==> src/rtl/pc_pkg.sv <==
`default_nettype none
// ============================================================================
// Module      : pc_pkg
// Description : Shared width, reset vector, address type and decoded
//               operation encoding for the program counter.
// Revision    : 1.0 - initial release
// ============================================================================
package pc_pkg;

    localparam int             PC_WIDTH        = 8;
    localparam logic [7:0]     PC_RESET_VECTOR = 8'h00;

    typedef logic [PC_WIDTH-1:0] pc_t;

    // Decoded counter operation; LOAD has priority over INC in the decoder.
    typedef enum logic [1:0] {
        PC_HOLD = 2'd0,
        PC_INC  = 2'd1,
        PC_LOAD = 2'd2
    } pc_op_e;

endpackage : pc_pkg
`default_nettype wire

==> src/rtl/pc_incrementer.sv <==
`default_nettype none
// ============================================================================
// Module      : pc_incrementer
// Description : Combinational a+1 with carry-out. The carry marks the
//               all-ones to zero roll-over of the program counter.
// Revision    : 1.0 - initial release
// ============================================================================
module pc_incrementer #(
    parameter int WIDTH = 8
) (
    input  logic [WIDTH-1:0] a,
    output logic [WIDTH-1:0] sum,
    output logic             carry
);

    // One extra bit on the adder exposes the carry-out directly.
    always_comb begin
        {carry, sum} = {1'b0, a} + {{WIDTH{1'b0}}, 1'b1};
    end

endmodule : pc_incrementer
`default_nettype wire

==> src/rtl/program_counter.sv <==
`default_nettype none
// ============================================================================
// Module      : program_counter
// Description : Program counter for the CPU8bit core. Holds, increments by
//               one (modulo 2**WIDTH) or loads an absolute jump target.
//               Output is a pure register with asynchronous active-high reset.
//               Optional macro PC_WRAP_FLAG_EN adds the registered pc_wrap
//               pulse, high for one cycle after an increment rolls over.
// Revision    : 1.0 - initial release
// ============================================================================
module program_counter
    import pc_pkg::*;
#(
    parameter int               WIDTH        = PC_WIDTH,
    parameter logic [WIDTH-1:0] RESET_VECTOR = PC_RESET_VECTOR
) (
    input  logic             clk,
    input  logic             rst,
    input  logic             jump,
    input  logic             up,
    input  logic [WIDTH-1:0] in,
`ifdef PC_WRAP_FLAG_EN
    output logic             pc_wrap,
`endif
    output logic [WIDTH-1:0] PC_next
);

    pc_op_e           op;
    logic [WIDTH-1:0] pc_inc;
    logic [WIDTH-1:0] pc_d;
`ifdef PC_WRAP_FLAG_EN
    logic             inc_carry;
`else
    // Carry is only meaningful for the wrap flag; without it the bit is spare.
    logic             inc_carry_unused;
`endif

    pc_incrementer #(
        .WIDTH (WIDTH)
    ) u_incrementer (
        .a     (PC_next),
        .sum   (pc_inc),
`ifdef PC_WRAP_FLAG_EN
        .carry (inc_carry)
`else
        .carry (inc_carry_unused)
`endif
    );

    // Priority decode: jump wins over up, otherwise hold.
    always_comb begin
        op = PC_HOLD;
        if (jump) begin
            op = PC_LOAD;
        end else if (up) begin
            op = PC_INC;
        end
    end

    // Next-value select for the PC register.
    always_comb begin
        pc_d = PC_next;
        case (op)
            PC_LOAD: pc_d = in;
            PC_INC:  pc_d = pc_inc;
            default: pc_d = PC_next;
        endcase
    end

    // PC register; reset takes effect immediately and discards pending ops.
    always_ff @(posedge clk or posedge rst) begin
        if (rst) begin
            PC_next <= RESET_VECTOR;
        end else begin
            PC_next <= pc_d;
        end
    end

`ifdef PC_WRAP_FLAG_EN
    // Wrap pulse: set only by an increment carrying out, never by a jump to 0.
    always_ff @(posedge clk or posedge rst) begin
        if (rst) begin
            pc_wrap <= 1'b0;
        end else begin
            pc_wrap <= (op == PC_INC) && inc_carry;
        end
    end
`endif

endmodule : program_counter
`default_nettype wire

==> config.mk <==
export PLATFORM = ihp-sg13g2
export DESIGN_NAME = program_counter
export DESIGN_NICKNAME = d
export VERILOG_FILES = /design/src/rtl/pc_pkg.sv /design/src/rtl/pc_incrementer.sv /design/src/rtl/program_counter.sv
export SDC_FILE = /design/constraint.sdc
export NUM_CORES = 1
export LEC_CHECK = 0
export BUFFER_PORTS_ARGS = -buffer_cell sg13g2_buf_2
export CAP_MARGIN = 20
export CORE_AREA = 18 18 81 84
export DETAILED_ROUTE_END_ITERATION = 7
export DIE_AREA = 0 0 99 102
export GPL_ROUTABILITY_DRIVEN = 0
export PLACE_DENSITY = 0.52
export SYNTH_ARGS = -nofsm -noshare
export SYNTH_HDL_FRONTEND = slang
export SYNTH_SLANG_ARGS = --single-unit
==> constraint.sdc <==
create_clock -name clk -period 0.8 [get_ports clk]
set_input_delay 0.12 -clock clk [delete_from_list [all_inputs] [get_ports clk]]
set_output_delay 0.12 -clock clk [all_outputs]
set_load 0.01 [all_outputs]
* After elaboration in Yosys (flattened, before gate mapping) *
Index checks and enable logic that the tools add are counted.

cells by class
  muxes and demuxes = 3
  reduce and logical (&&, ||, !) cells = 1
  equality and inequality tests = 2
  add/subtract/negate cells = 1

operators with widths
  cell                                                                    number
  8-bit case mux with 2 select lines                                      1
  8-bit by 1-bit adder with 8-bit output (second input constant)          1
  2-bit by 1-bit equality test with 1-bit output (second input constant)  1
  2-bit equality test (second input constant)                             1
  2-bit 2-to-1 mux                                                        1
  2-bit nonzero test                                                      1
  1-bit 2-to-1 mux                                                        1

word-level totals
  output and inout bits = 8
  register bits after elaboration = 8
  logic and storage cells = 8
  input bits = 12

* Logic depth before layout (Yosys ltp) *
Gate-level depths: netlist of the first run.

  depth in word-level cells = 4
  gate-level depth with buffers = 4
  mapped depth without buffers = 3

* Hierarchy *
From an unflattened synthesis of the first run, not the netlist that was laid out.

unflattened totals
  cell total of the unflattened synthesis = 45
  area, all modules = 934.4 um2

modules (own cells, without submodules)
  module           times used  area each (um2)  cells an instance
  program_counter  1           742.1            27
  pc_incrementer   1           192.3            18

* Worst setup path after synthesis of the first run *
Ideal clock, no wire load.

  path kind = reg-to-reg
  start point = register PC_next[1]
  end point = register PC_next[7]
  library setup time = 0.121 ns
  path buffers = 1
  required time = 0.679 ns
  path slack = 0.000 ns
  arrival time = 0.679 ns
  stages on the path, launching flop included = 5
  cell sequence = dfrbpq_1 -> nand4_1 -> buf_4 -> or4_1 -> nand4_1

between the ends
  longest elaborated chain between the ends = 2

ends and longest elaborated chain
  element                                 RTL line               RTL
  from (decl)                             program_counter.sv:25  output logic [WIDTH-1:0] PC_next
  from (signal assigned)                  program_counter.sv:75  PC_next <= pc_d;
  8-bit by 1-bit adder with 8-bit output  pc_incrementer.sv:18   {carry, sum} = {1'b0, a} + {{WIDTH{1'b0}}, 1'b1};
  8-bit case mux with 2 select lines      program_counter.sv:63  case (op)

No other way between the ends.
A chain may end at the register's enable or synchronous reset.

* Worst setup path in the final report of the first run *
  start point = register PC_next[2]
  end point = register PC_next[4]

The elaborated chain is that of the path after synthesis.

==> results by group, run 1 <==
Layout
  • Util after Layout: 28.3%
  • Most frequent cells in the layout: buf_2, buf_1, nand2_1, dfrbpq_1, o21ai_1
  • Ant diodes: 0
  • P&R area growth vs syn: 37.0%
  • Largest Register: PC_next
  • Leading cell type in the layout, fill and taps excluded: buf_2
  • # nets final: 99
  • Final non-filler cell total: 86
  • Max FFs per register: 8
  • Fillers: 287
  • Biggest regs: PC_next (8)
  • Final Instance Area: 0.00114 sq mm
  • Share of layout cells above drive strength 1: 32.6%

Logic synthesis
  • FF+latch count, synth: 8
  • Multiplexer share of the synthesized area: 2.19%
  • Post-Synthesis Cells: 52
  • Compound-cell area share of the yosys netlist: 7.66%
  • Seq/Total Area, Yosys: 47.3%
  • Mapped Nets: 64
  • Largest family of logic cells by synthesized area: simple AND/OR/NAND/NOR gates
  • Mapped Avg Cell Area: 15.9 sq um
  • Unique masters post-synth: 15
  • Simple-Gate Fraction of Synth Area: 30.0%
  • Mapped Area: 829 sq um
  • Synth Warn #: 1
  • Xor/xnor share of the synthesized area: 7.00%

Timing
  • FMAX: 1.24 GHz
  • RSZ-0062 raised after global routing: yes
  • Final Hold Vio Count: 0
  • Number of max-fanout violations in the final report: 0
  • Clock period minus final worst setup slack: 810 ps
  • Final Skew: 5.77 ps
  • Final period util: 101%
  • WHS: 131 ps
  • Worst-Margin Slew: 223 ps
  • Slew Viols, Final: 0
  • Setup WS post-layout: -9.68 ps
  • Setup TNS: -13.6 ps
  • Setup violators final: 2
  • Max_slew headroom: 91.1%

Power and ir drop
  • Leakage: 183 nW
  • Internal power: 776 uW
  • Max IR drop VDD: 10.1 mV
  • Power density over the cells: 856 mW/mm^2
  • Clock share of power: 18.2%
  • Seq pwr share: 62.4%
  • Overall power: 973 uW
  • Sw Pwr: 196 uW
  • Net Sw Frac: 20.2%
  • Gate power share: 19.4%

Outcome
  • Status: complete, but fails checks
  • Violated checks: setup timing

Global routing
  • Largest net degree at the start of global routing: 9
  • Vias in the first global route: 487
  • Gr ovfl total: 0
  • First-pass GRT wire length: 2.89 mm
  • GR Util All Layers: 2.70%
  • Initial antenna violation count: 0

Worst setup path
  • FF-to-FF End: PC_next[4]$_DFFE_PP0P_
  • Startpoint types: flop
  • Crit path required time: 840 ps
  • CP max FO: 8
  • Setup CP Type: flop to flop
  • Reg2reg setup slack: -10 ps
  • Reg-to-Reg Start: PC_next[2]$_DFFE_PP0P_
  • Reg2Reg Depth: 5
  • Critical Path Sink Type: flop
  • WP data arrival: 850 ps

CTS
  • CTS buffer count: 3
  • CTS H-Tree Depth: 1
  • CTS sink cnt: 8
  • CTS tree: done
  • Hold-fix buffers at CTS: 0
  • CTS max path bufs: 2
  • Clock Latency Late Sink: 160 ps
  • Clk pin slew, worst setup/hold paths: 50 ps
  • CTS root buf: buf_2

Placed design
  • Final HPWL DP: 1.51 mm
  • Port Buffer Count: 19
  • Dpl ws: -14.5 ps
  • Post-DP Area: 0.00107 sq mm
  • Placed cells: 80

Drt
  • Vias per cell: 5.36
  • Final wirelength: 1.81 mm
  • Initial DRC count: 6
  • Drt wl/cell: 21.0 microns
  • DRC viols: 0
  • Antenna-violating nets left: 0
  • Routed via count: 461
  • Initial DRT Pass Iterations: 2

Run
  • Max-capacitance violation count: 0

Die
  • Initial cell density of the core: 20.7%
  • N_taps: 0
  • Core box area: 0.00401 sq mm
  • Die W: 99 microns
  • Die Area: 0.0101 sq mm
  • Top-Level Pins: 20
  • Height of the die: 102 microns
  • Row cnt: 17

Min path
  • Worst hold path endpoint: PC_next[0]$_DFFE_PP0P_
  • Hold WC Path Type: primary input to flop
  • Hold_sp: in[0]
  • Worst Hold Depth: 3
## layer usage
metal	up-vias	routed length [microns]	track usage (%)	part of all wire, %
Metal5	-	0	0	0
Metal4	0	14	0	0.77
Metal3	4	860	4.53	48
Metal2	204	935	6.44	52
Metal1	253	-	-	-
## power groups by stage
stage	sequential (mW)	combinational, mW	clock (mW)
after global routing	0.609	0.214	0.208
after global placement	0.615	0.184	0
final	0.607	0.189	0.177
after CTS	0.607	0.189	0.183
after floorplan	0.631	0.0773	0
after detailed placement	0.615	0.186	0
## cells in the mapped netlist
cell / instances / share of area, %
o21ai_1: 7 / 7.7
nand3_1: 5 / 5.5
nand3b_1: 1 / 1.5
buf_4: 1 / 1.8
xor2_1: 2 / 3.5
nand4_1: 2 / 2.6
or4_1: 4 / 7.0
dfrbpq_1: 8 / 47
nor2b_1: 4 / 4.4
nand2_1: 9 / 7.9
inv_1: 3 / 2.0
xnor2_1: 2 / 3.5
buf_2: 2 / 2.2
mux2_1: 1 / 2.2
nand2b_1: 1 / 1.1
## repair_timing
action | 4_1_cts | 5_1_grt
resized for setup | 1 | 2
setup endpoints to repair | 1 | 6
endpoints found under the hold margin | 0 | 0
setup buffers | 1 | 1
cloned | 0 | 0
pin swaps | 0 | 2
## layout make-up
| type | instances | area, sq um | share of cell area, % |
|---|---|---|---|
| clock buffers | 4 | 34.5 | 3.04 |
| inverters | 3 | 16.3 | 1.44 |
| multi-input cells | 38 | 388 | 34.2 |
| flip-flops and latches | 8 | 394 | 34.7 |
| repair buffers | 33 | 303 | 26.7 |
## worst max-delay path, cell delays in order (launching register included)
cell	delay [ps]
dfrbpq_1	190
nand4_1	110
buf_4	120
buf_2	80
or4_1	150
nand3_1	50
## logic make-up (layout without fill, tap and decap cells)
group / count (synthesis) / after routing
simple gates: 26 / 26
flops: 8 / 8
compound gates: 7 / 7
buf+inv: 6 / 40
xor+xnor: 4 / 4
mux: 1 / 1
## how the worst max path moves through the flow
stage / from / endpoint / depth (start not counted)
after global routing: PC_next[0]$_DFFE_PP0P_ / PC_next[3]$_DFFE_PP0P_ / 5
after detailed placement: up / PC_next[4]$_DFFE_PP0P_ / 6
final: PC_next[2]$_DFFE_PP0P_ / PC_next[4]$_DFFE_PP0P_ / 5
after CTS: PC_next[2]$_DFFE_PP0P_ / PC_next[4]$_DFFE_PP0P_ / 5
after floorplan: PC_next[0]$_DFFE_PP0P_ / PC_next[7]$_DFFE_PP0P_ / 4
after global placement: up / PC_next[4]$_DFFE_PP0P_ / 6
Power figures use the tool's default switching activity.
==> run 2, diff against run 1 <==
--- a/config.mk
+++ b/config.mk
@@ -5,13 +5,16 @@
 export SDC_FILE = /design/constraint.sdc
 export NUM_CORES = 1
 export LEC_CHECK = 0
+export ABC_CLOCK_PERIOD_IN_PS = 800
 export BUFFER_PORTS_ARGS = -buffer_cell sg13g2_buf_2
 export CAP_MARGIN = 20
 export CORE_AREA = 18 18 81 84
 export DETAILED_ROUTE_END_ITERATION = 7
 export DIE_AREA = 0 0 99 102
 export GPL_ROUTABILITY_DRIVEN = 0
+export MAX_ROUTING_LAYER = Metal4
 export PLACE_DENSITY = 0.52
+export REMOVE_ABC_BUFFERS = 1
 export SYNTH_ARGS = -nofsm -noshare
 export SYNTH_HDL_FRONTEND = slang
 export SYNTH_SLANG_ARGS = --single-unit
==> results by group, run 2 (synthesized netlist as in run 1, its figures left out) <==
Drt
  • Antenna-violating nets left: 0 (unchanged)
  • Initial DRT Pass Iterations: 2 (unchanged)
  • Metal4 routed WL: 4 microns (was 14 microns)
  • Metal2 wire length: 1.03 mm (was 935 microns)
  • DRC viols: 0 (unchanged)
  • Final wirelength: 1.88 mm (was 1.81 mm)
  • Initial DRC count: 44 (was 6)
  • Routed via count: 446 (was 461)
  • Vias per cell: 5.13 (was 5.36)
  • Metal3 routed WL: 845 microns (was 860 microns)
  • Drt wl/cell: 21.7 microns (was 21.0 microns)

Global routing
  • Initial antenna violation count: 0 (unchanged)
  • GR Util All Layers: 3.90% (was 2.70%)
  • Gr ovfl total: 0 (unchanged)
  • First-pass GRT wire length: 2.98 mm (was 2.89 mm)
  • Largest net degree at the start of global routing: 9 (unchanged)
  • Vias in the first global route: 514 (was 487)

CTS
  • CTS buffer count: 3 (unchanged)
  • Clk pin slew, worst setup/hold paths: 50 ps (about the same)
  • CTS max path bufs: 2 (unchanged)
  • CTS tree: done (unchanged)
  • Hold-fix buffers at CTS: 0 (unchanged)
  • CTS H-Tree Depth: 1 (unchanged)
  • CTS root buf: buf_2 (unchanged)
  • Clock Latency Late Sink: 160 ps (about the same)
  • CTS sink cnt: 8 (unchanged)

Min path
  • Hold WC Path Type: primary input to flop (unchanged)
  • Hold_sp: in[0] (unchanged)
  • Worst hold path endpoint: PC_next[0]$_DFFE_PP0P_ (unchanged)
  • Worst Hold Depth: 3 (unchanged)

Timing
  • Slew Viols, Final: 0 (unchanged)
  • Setup violators final: 1 (was 2)
  • Worst-Margin Slew: 235 ps (was 223 ps)
  • Final Skew: 0.130 ps (was 5.77 ps)
  • Clock period minus final worst setup slack: 812 ps (was 810 ps)
  • Max_slew headroom: 90.6% (was 91.1%)
  • Final Hold Vio Count: 0 (unchanged)
  • Final period util: 101% (about the same)
  • RSZ-0062 raised after global routing: yes (unchanged)
  • Number of max-fanout violations in the final report: 0 (unchanged)
  • Setup WS post-layout: -12.0 ps (was -9.68 ps)
  • FMAX: 1.23 GHz (was 1.24 GHz)

Die
  • Die W: 99 microns (unchanged)
  • Die Area: 0.0101 sq mm (unchanged)
  • Row cnt: 17 (unchanged)
  • Core box area: 0.00401 sq mm (unchanged)
  • N_taps: 0 (unchanged)
  • Height of the die: 102 microns (unchanged)
  • Top-Level Pins: 20 (unchanged)
  • Initial cell density of the core: 20.7% (unchanged)

Worst setup path
  • Reg-to-Reg Start: PC_next[0]$_DFFE_PP0P_ (was PC_next[2]$_DFFE_PP0P_)
  • Reg2reg setup slack: -10 ps (about the same)
  • Reg2Reg Depth: 5 (unchanged)
  • CP max FO: 8 (unchanged)
  • Critical Path Sink Type: flop (unchanged)
  • Crit path required time: 840 ps (about the same)
  • WP data arrival: 860 ps (was 850 ps)
  • FF-to-FF End: PC_next[4]$_DFFE_PP0P_ (unchanged)
  • Setup CP Type: flop to flop (unchanged)
  • Startpoint types: flop (unchanged)

Outcome
  • Violated checks: setup timing (unchanged)
  • Status: complete, but fails checks (unchanged)

Power and ir drop
  • Power density over the cells: 849 mW/mm^2 (was 856 mW/mm^2)
  • Net Sw Frac: 21.0% (was 20.2%)
  • Sw Pwr: 203 uW (was 196 uW)
  • Clock share of power: 17.3% (was 18.2%)
  • Leakage: 182 nW (was 183 nW)
  • Seq pwr share: 62.5% (was 62.4%)
  • Overall power: 968 uW (was 973 uW)
  • Gate power share: 20.1% (was 19.4%)
  • Internal power: 764 uW (was 776 uW)
  • Max IR drop VDD: 4.92 mV (was 10.1 mV)

Layout
  • P&R area growth vs syn: 37.4% (was 37.0%)
  • Max FFs per register: 8 (unchanged)
  • Biggest regs: PC_next (8) (unchanged)
  • Ant diodes: 0 (unchanged)
  • Final Instance Area: 0.00114 sq mm (about the same)
  • Multi-input logic area: 388 sq um (unchanged)
  • Leading cell type in the layout, fill and taps excluded: buf_2 (unchanged)
  • Largest Register: PC_next (unchanged)
  • Most frequent cells in the layout: buf_2, buf_1, nand2_1, dfrbpq_1, o21ai_1 (unchanged)
  • Fillers: 293 (was 287)
  • Share of layout cells above drive strength 1: 29.9% (was 32.6%)
  • # nets final: 101 (was 99)
  • Register Area: 394 sq um (unchanged)

Placed design
  • Port Buffer Count: 19 (unchanged)
  • Post-DP Area: 0.00106 sq mm (was 0.00107 sq mm)
  • Final HPWL DP: 1.50 mm (was 1.51 mm)

Run
  • Max-capacitance violation count: 0 (unchanged)
run 2: metal layers:
metal | track usage [%] | share of wire [%]
Metal2 | 7.05 | 55
Metal3 | 4.50 | 45
Metal4 | 0 | 0.21
Metal5 | - | 0
run 2: worst max-delay path by stage:
| stage | from | end | slack, ps |
|---|---|---|---|
| global placement | up | PC_next[4]$_DFFE_PP0P_ | -0.2 |
| CTS | PC_next[0]$_DFFE_PP0P_ | PC_next[4]$_DFFE_PP0P_ | -30 |
| detailed placement | up | PC_next[4]$_DFFE_PP0P_ | -30 |
| global route | PC_next[0]$_DFFE_PP0P_ | PC_next[7]$_DFFE_PP0P_ | -60 |
| finish | PC_next[0]$_DFFE_PP0P_ | PC_next[4]$_DFFE_PP0P_ | -10 |
| floorplan | PC_next[1]$_DFFE_PP0P_ | PC_next[7]$_DFFE_PP0P_ | -150 |
run 2: what timing repair did:
action / in CTS / in global routing
pin swaps: 2 / 7
cloned: 0 / 0
endpoints found under the setup margin: 2 / 8
gates resized for setup: 1 / 2
setup buffers: 2 / 4
run 2: cell type report:
| type | count | share of cell area [%] |
|---|---|---|
| Sequential cell | 8 | 34.6 |
| Multi-Input combinational cell | 38 | 34.1 |
| Clock buffer | 3 | 2.39 |
| Timing Repair Buffer | 35 | 27.5 |
| Inverter | 3 | 1.43 |
run 2: critical path, cell delays in order (launching register included):
cell	delay [ps]
dfrbpq_1	190
nand4_1	120
buf_4	120
buf_8	80
or4_1	160
nand3_1	40
run 2: power by group through the flow:
stage                     registers [mW]  logic [mW]  clock network, mW
after floorplan                    0.629      0.0675                  0
after global placement             0.612       0.183                  0
after detailed placement           0.613       0.184                  0
after CTS                          0.606       0.189              0.169
after global routing               0.607       0.221              0.191
final                              0.605       0.195              0.168
run 2: stage by stage:
stage	setup WS [ps]	cells	TNS (ps)	hold slack, ps	utilization [%]
6_report	-12.0	87	-12.0	116	28.4
4_1_cts	-32.9	84	-32.9	118	27.5
5_1_grt	-58.2	87	-155	117	28.4
3_3_place_gp	-0.171	79	-0.171	284	26.4
3_5_place_dp	-25.9	79	-26.0	285	26.4
2_1_floorplan	-153	49	-683	201	-
==> run 3, diff against run 2 <==
==> constraint.sdc (replaced) <==
create_clock -name clk -period 0.8 [get_ports clk]
set_input_delay 0.04 -clock clk [delete_from_list [all_inputs] [get_ports clk]]
set_output_delay 0.04 -clock clk [all_outputs]
set_load 0.01 [all_outputs]
==> results by group, run 3 (synthesized netlist as in run 1, its figures left out) <==
Drt
  • DRC viols: 0 (unchanged)
  • Antenna-violating nets left: 0 (unchanged)
  • Initial DRT Pass Iterations: 3 (was 2)
  • Drt wl/cell: 21.4 microns (was 21.7 microns)
  • Initial DRC count: 32 (was 44)
  • Routed via count: 433 (was 446)
  • Final wirelength: 1.80 mm (was 1.88 mm)
  • Vias per cell: 5.15 (was 5.13)

Global routing
  • GR Util All Layers: 3.76% (was 3.90%)
  • Gr ovfl total: 0 (unchanged)
  • First-pass GRT wire length: 2.95 mm (was 2.98 mm)
  • Largest net degree at the start of global routing: 9 (unchanged)
  • Grt Metal2 use: 6.82% (was 7.05%)
  • GRT Metal3 Usage: 4.31% (was 4.50%)
  • Gr busiest metal: Metal2 (unchanged)
  • Vias in the first global route: 487 (was 514)
  • GRT Metal4 Usage: 0% (unchanged)
  • Initial antenna violation count: 0 (unchanged)

CTS
  • Clock Latency Late Sink: 150 ps (was 160 ps)
  • CTS H-Tree Depth: 1 (unchanged)
  • CTS max path bufs: 2 (unchanged)
  • CTS root buf: buf_2 (unchanged)
  • Cells resized by post-CTS repair: 0 (was 1)
  • CTS sink cnt: 8 (unchanged)
  • CTS tree: done (unchanged)
  • CTS buffer count: 3 (unchanged)
  • Clk pin slew, worst setup/hold paths: 50 ps (about the same)

Timing
  • Setup violators final: 0 (was 1)
  • Slew Viols, Final: 0 (unchanged)
  • Max_slew headroom: 90.9% (was 90.6%)
  • Final Hold Vio Count: 0 (unchanged)
  • Worst-Margin Slew: 228 ps (was 235 ps)
  • Setup WS post-layout: 1.46 ps (was -12.0 ps)
  • RSZ-0062 raised after global routing: yes (unchanged)
  • Number of max-fanout violations in the final report: 0 (unchanged)
  • Clock period minus final worst setup slack: 799 ps (was 812 ps)
  • Setup TNS: 0 ps (was -12.0 ps)
  • Final Skew: 2.80 ps (was 0.130 ps)
  • Final period util: 99.8% (was 101%)
  • FMAX: 1.25 GHz (was 1.23 GHz)

Layout
  • # nets final: 98 (was 101)
  • Most frequent cells in the layout: buf_2, buf_1, nand2_1, dfrbpq_1, o21ai_1 (unchanged)
  • P&R area growth vs syn: 33.5% (was 37.4%)
  • Register Area: 392 sq um (was 394 sq um)
  • Max FFs per register: 8 (unchanged)
  • Util after Layout: 27.6% (was 28.4%)
  • Fillers: 289 (was 293)
  • Ant diodes: 0 (unchanged)
  • Final non-filler cell total: 84 (was 87)
  • Share of layout cells above drive strength 1: 29.8% (was 29.9%)
  • Leading cell type in the layout, fill and taps excluded: buf_2 (unchanged)
  • Multi-input logic area: 388 sq um (unchanged)
  • Largest Register: PC_next (unchanged)
  • Biggest regs: PC_next (8) (unchanged)

Worst setup path
  • Setup CP Type: flop to flop (unchanged)
  • Reg2reg setup slack: 1 ps (was -10 ps)
  • WP data arrival: 840 ps (was 860 ps)
  • Critical Path Sink Type: flop (unchanged)
  • FF-to-FF End: PC_next[4]$_DFFE_PP0P_ (unchanged)
  • Startpoint types: flop (unchanged)
  • Crit path required time: 840 ps (about the same)
  • Reg2Reg Depth: 5 (unchanged)
  • Reg-to-Reg Start: PC_next[1]$_DFFE_PP0P_ (was PC_next[0]$_DFFE_PP0P_)
  • CP max FO: 8 (unchanged)

Die
  • N_taps: 0 (unchanged)
  • Height of the die: 102 microns (unchanged)
  • Die Area: 0.0101 sq mm (unchanged)
  • Initial cell density of the core: 20.7% (unchanged)
  • Top-Level Pins: 20 (unchanged)
  • Row cnt: 17 (unchanged)
  • Core box area: 0.00401 sq mm (unchanged)
  • Die W: 99 microns (unchanged)

Placed design
  • Dpl ws: -10.6 ps (was -25.9 ps)
  • Placed cells: 77 (was 79)
  • Port Buffer Count: 19 (unchanged)
  • Final HPWL DP: 1.44 mm (was 1.50 mm)

Run
  • Max-capacitance violation count: 0 (unchanged)

Power and ir drop
  • Leakage: 183 nW (was 182 nW)
  • Max IR drop VDD: 5.51 mV (was 4.92 mV)
  • Power density over the cells: 860 mW/mm^2 (was 849 mW/mm^2)

Min path
  • Hold_sp: in[0] (unchanged)
  • Hold WC Path Type: primary input to flop (unchanged)
  • Worst Hold Depth: 3 (unchanged)
  • Worst hold path endpoint: PC_next[0]$_DFFE_PP0P_ (unchanged)

Outcome
  • Status: completed (was complete, but fails checks)
run 3: cell types whose count changed in the layout (fill, tap and decap cells not counted), sizes merged:
| cell | previous run | this run |
|---|---|---|
| buf | 38 | 35 |
run 3: per-stage QoR:
| stage | hold slack [ps] | total power [mW] | cell area (sq um) |
|---|---|---|---|
| finish | 41.2 | 0.952 | 1110 |
| global route | 33.2 | 1.01 | 1110 |
| CTS | 37.0 | 0.958 | 1090 |
| detailed placement | 204 | 0.794 | 1040 |
| global placement | 202 | 0.792 | 1040 |
| floorplan | 121 | 0.697 | 797 |
run 3: worst max-delay path by stage:
stage                            from                      to  slack [ps]  depth (start not counted)
3_5_place_dp   PC_next[1]$_DFFE_PP0P_  PC_next[4]$_DFFE_PP0P_         -10                          5
4_1_cts        PC_next[2]$_DFFE_PP0P_  PC_next[4]$_DFFE_PP0P_         -10                          5
3_3_place_gp   PC_next[2]$_DFFE_PP0P_  PC_next[4]$_DFFE_PP0P_          20                          5
6_report       PC_next[1]$_DFFE_PP0P_  PC_next[4]$_DFFE_PP0P_           1                          5
2_1_floorplan  PC_next[1]$_DFFE_PP0P_  PC_next[7]$_DFFE_PP0P_        -150                          3
5_1_grt        PC_next[1]$_DFFE_PP0P_  PC_next[3]$_DFFE_PP0P_         -60                          5
run 3: final cells by class:
class	count	share of cell area [%]
Sequential cell	8	35.4
Multi-Input combinational cell	38	35.1
Timing Repair Buffer	32	25.6
Clock buffer	3	2.46
Inverter	3	1.48
run 3: layer usage:
metal	vias to the layer above	wire (microns)	share of wire, %
Metal5	-	0	0
Metal4	0	18	1.0
Metal3	4	789	44
Metal2	179	988	55
Metal1	250	-	-
run 3: critical path, stage by stage, from the launching register on:
cell,delay (ps)
dfrbpq_1,190
nand4_1,100
buf_4,110
buf_1,80
or4_1,160
nand3_1,50
run 3: power by group:
group | total [mW] | switching, mW | internal, mW
sequential | 0.604 | 0.0176 | 0.587
clock | 0.163 | 0.0888 | 0.0742
combinational | 0.184 | 0.0881 | 0.0962
run 3: repair_timing:
action,CTS,global route
endpoints found under the setup margin,1,5
pin swaps,0,6
hold buffers,0,0
setup buffers,2,2
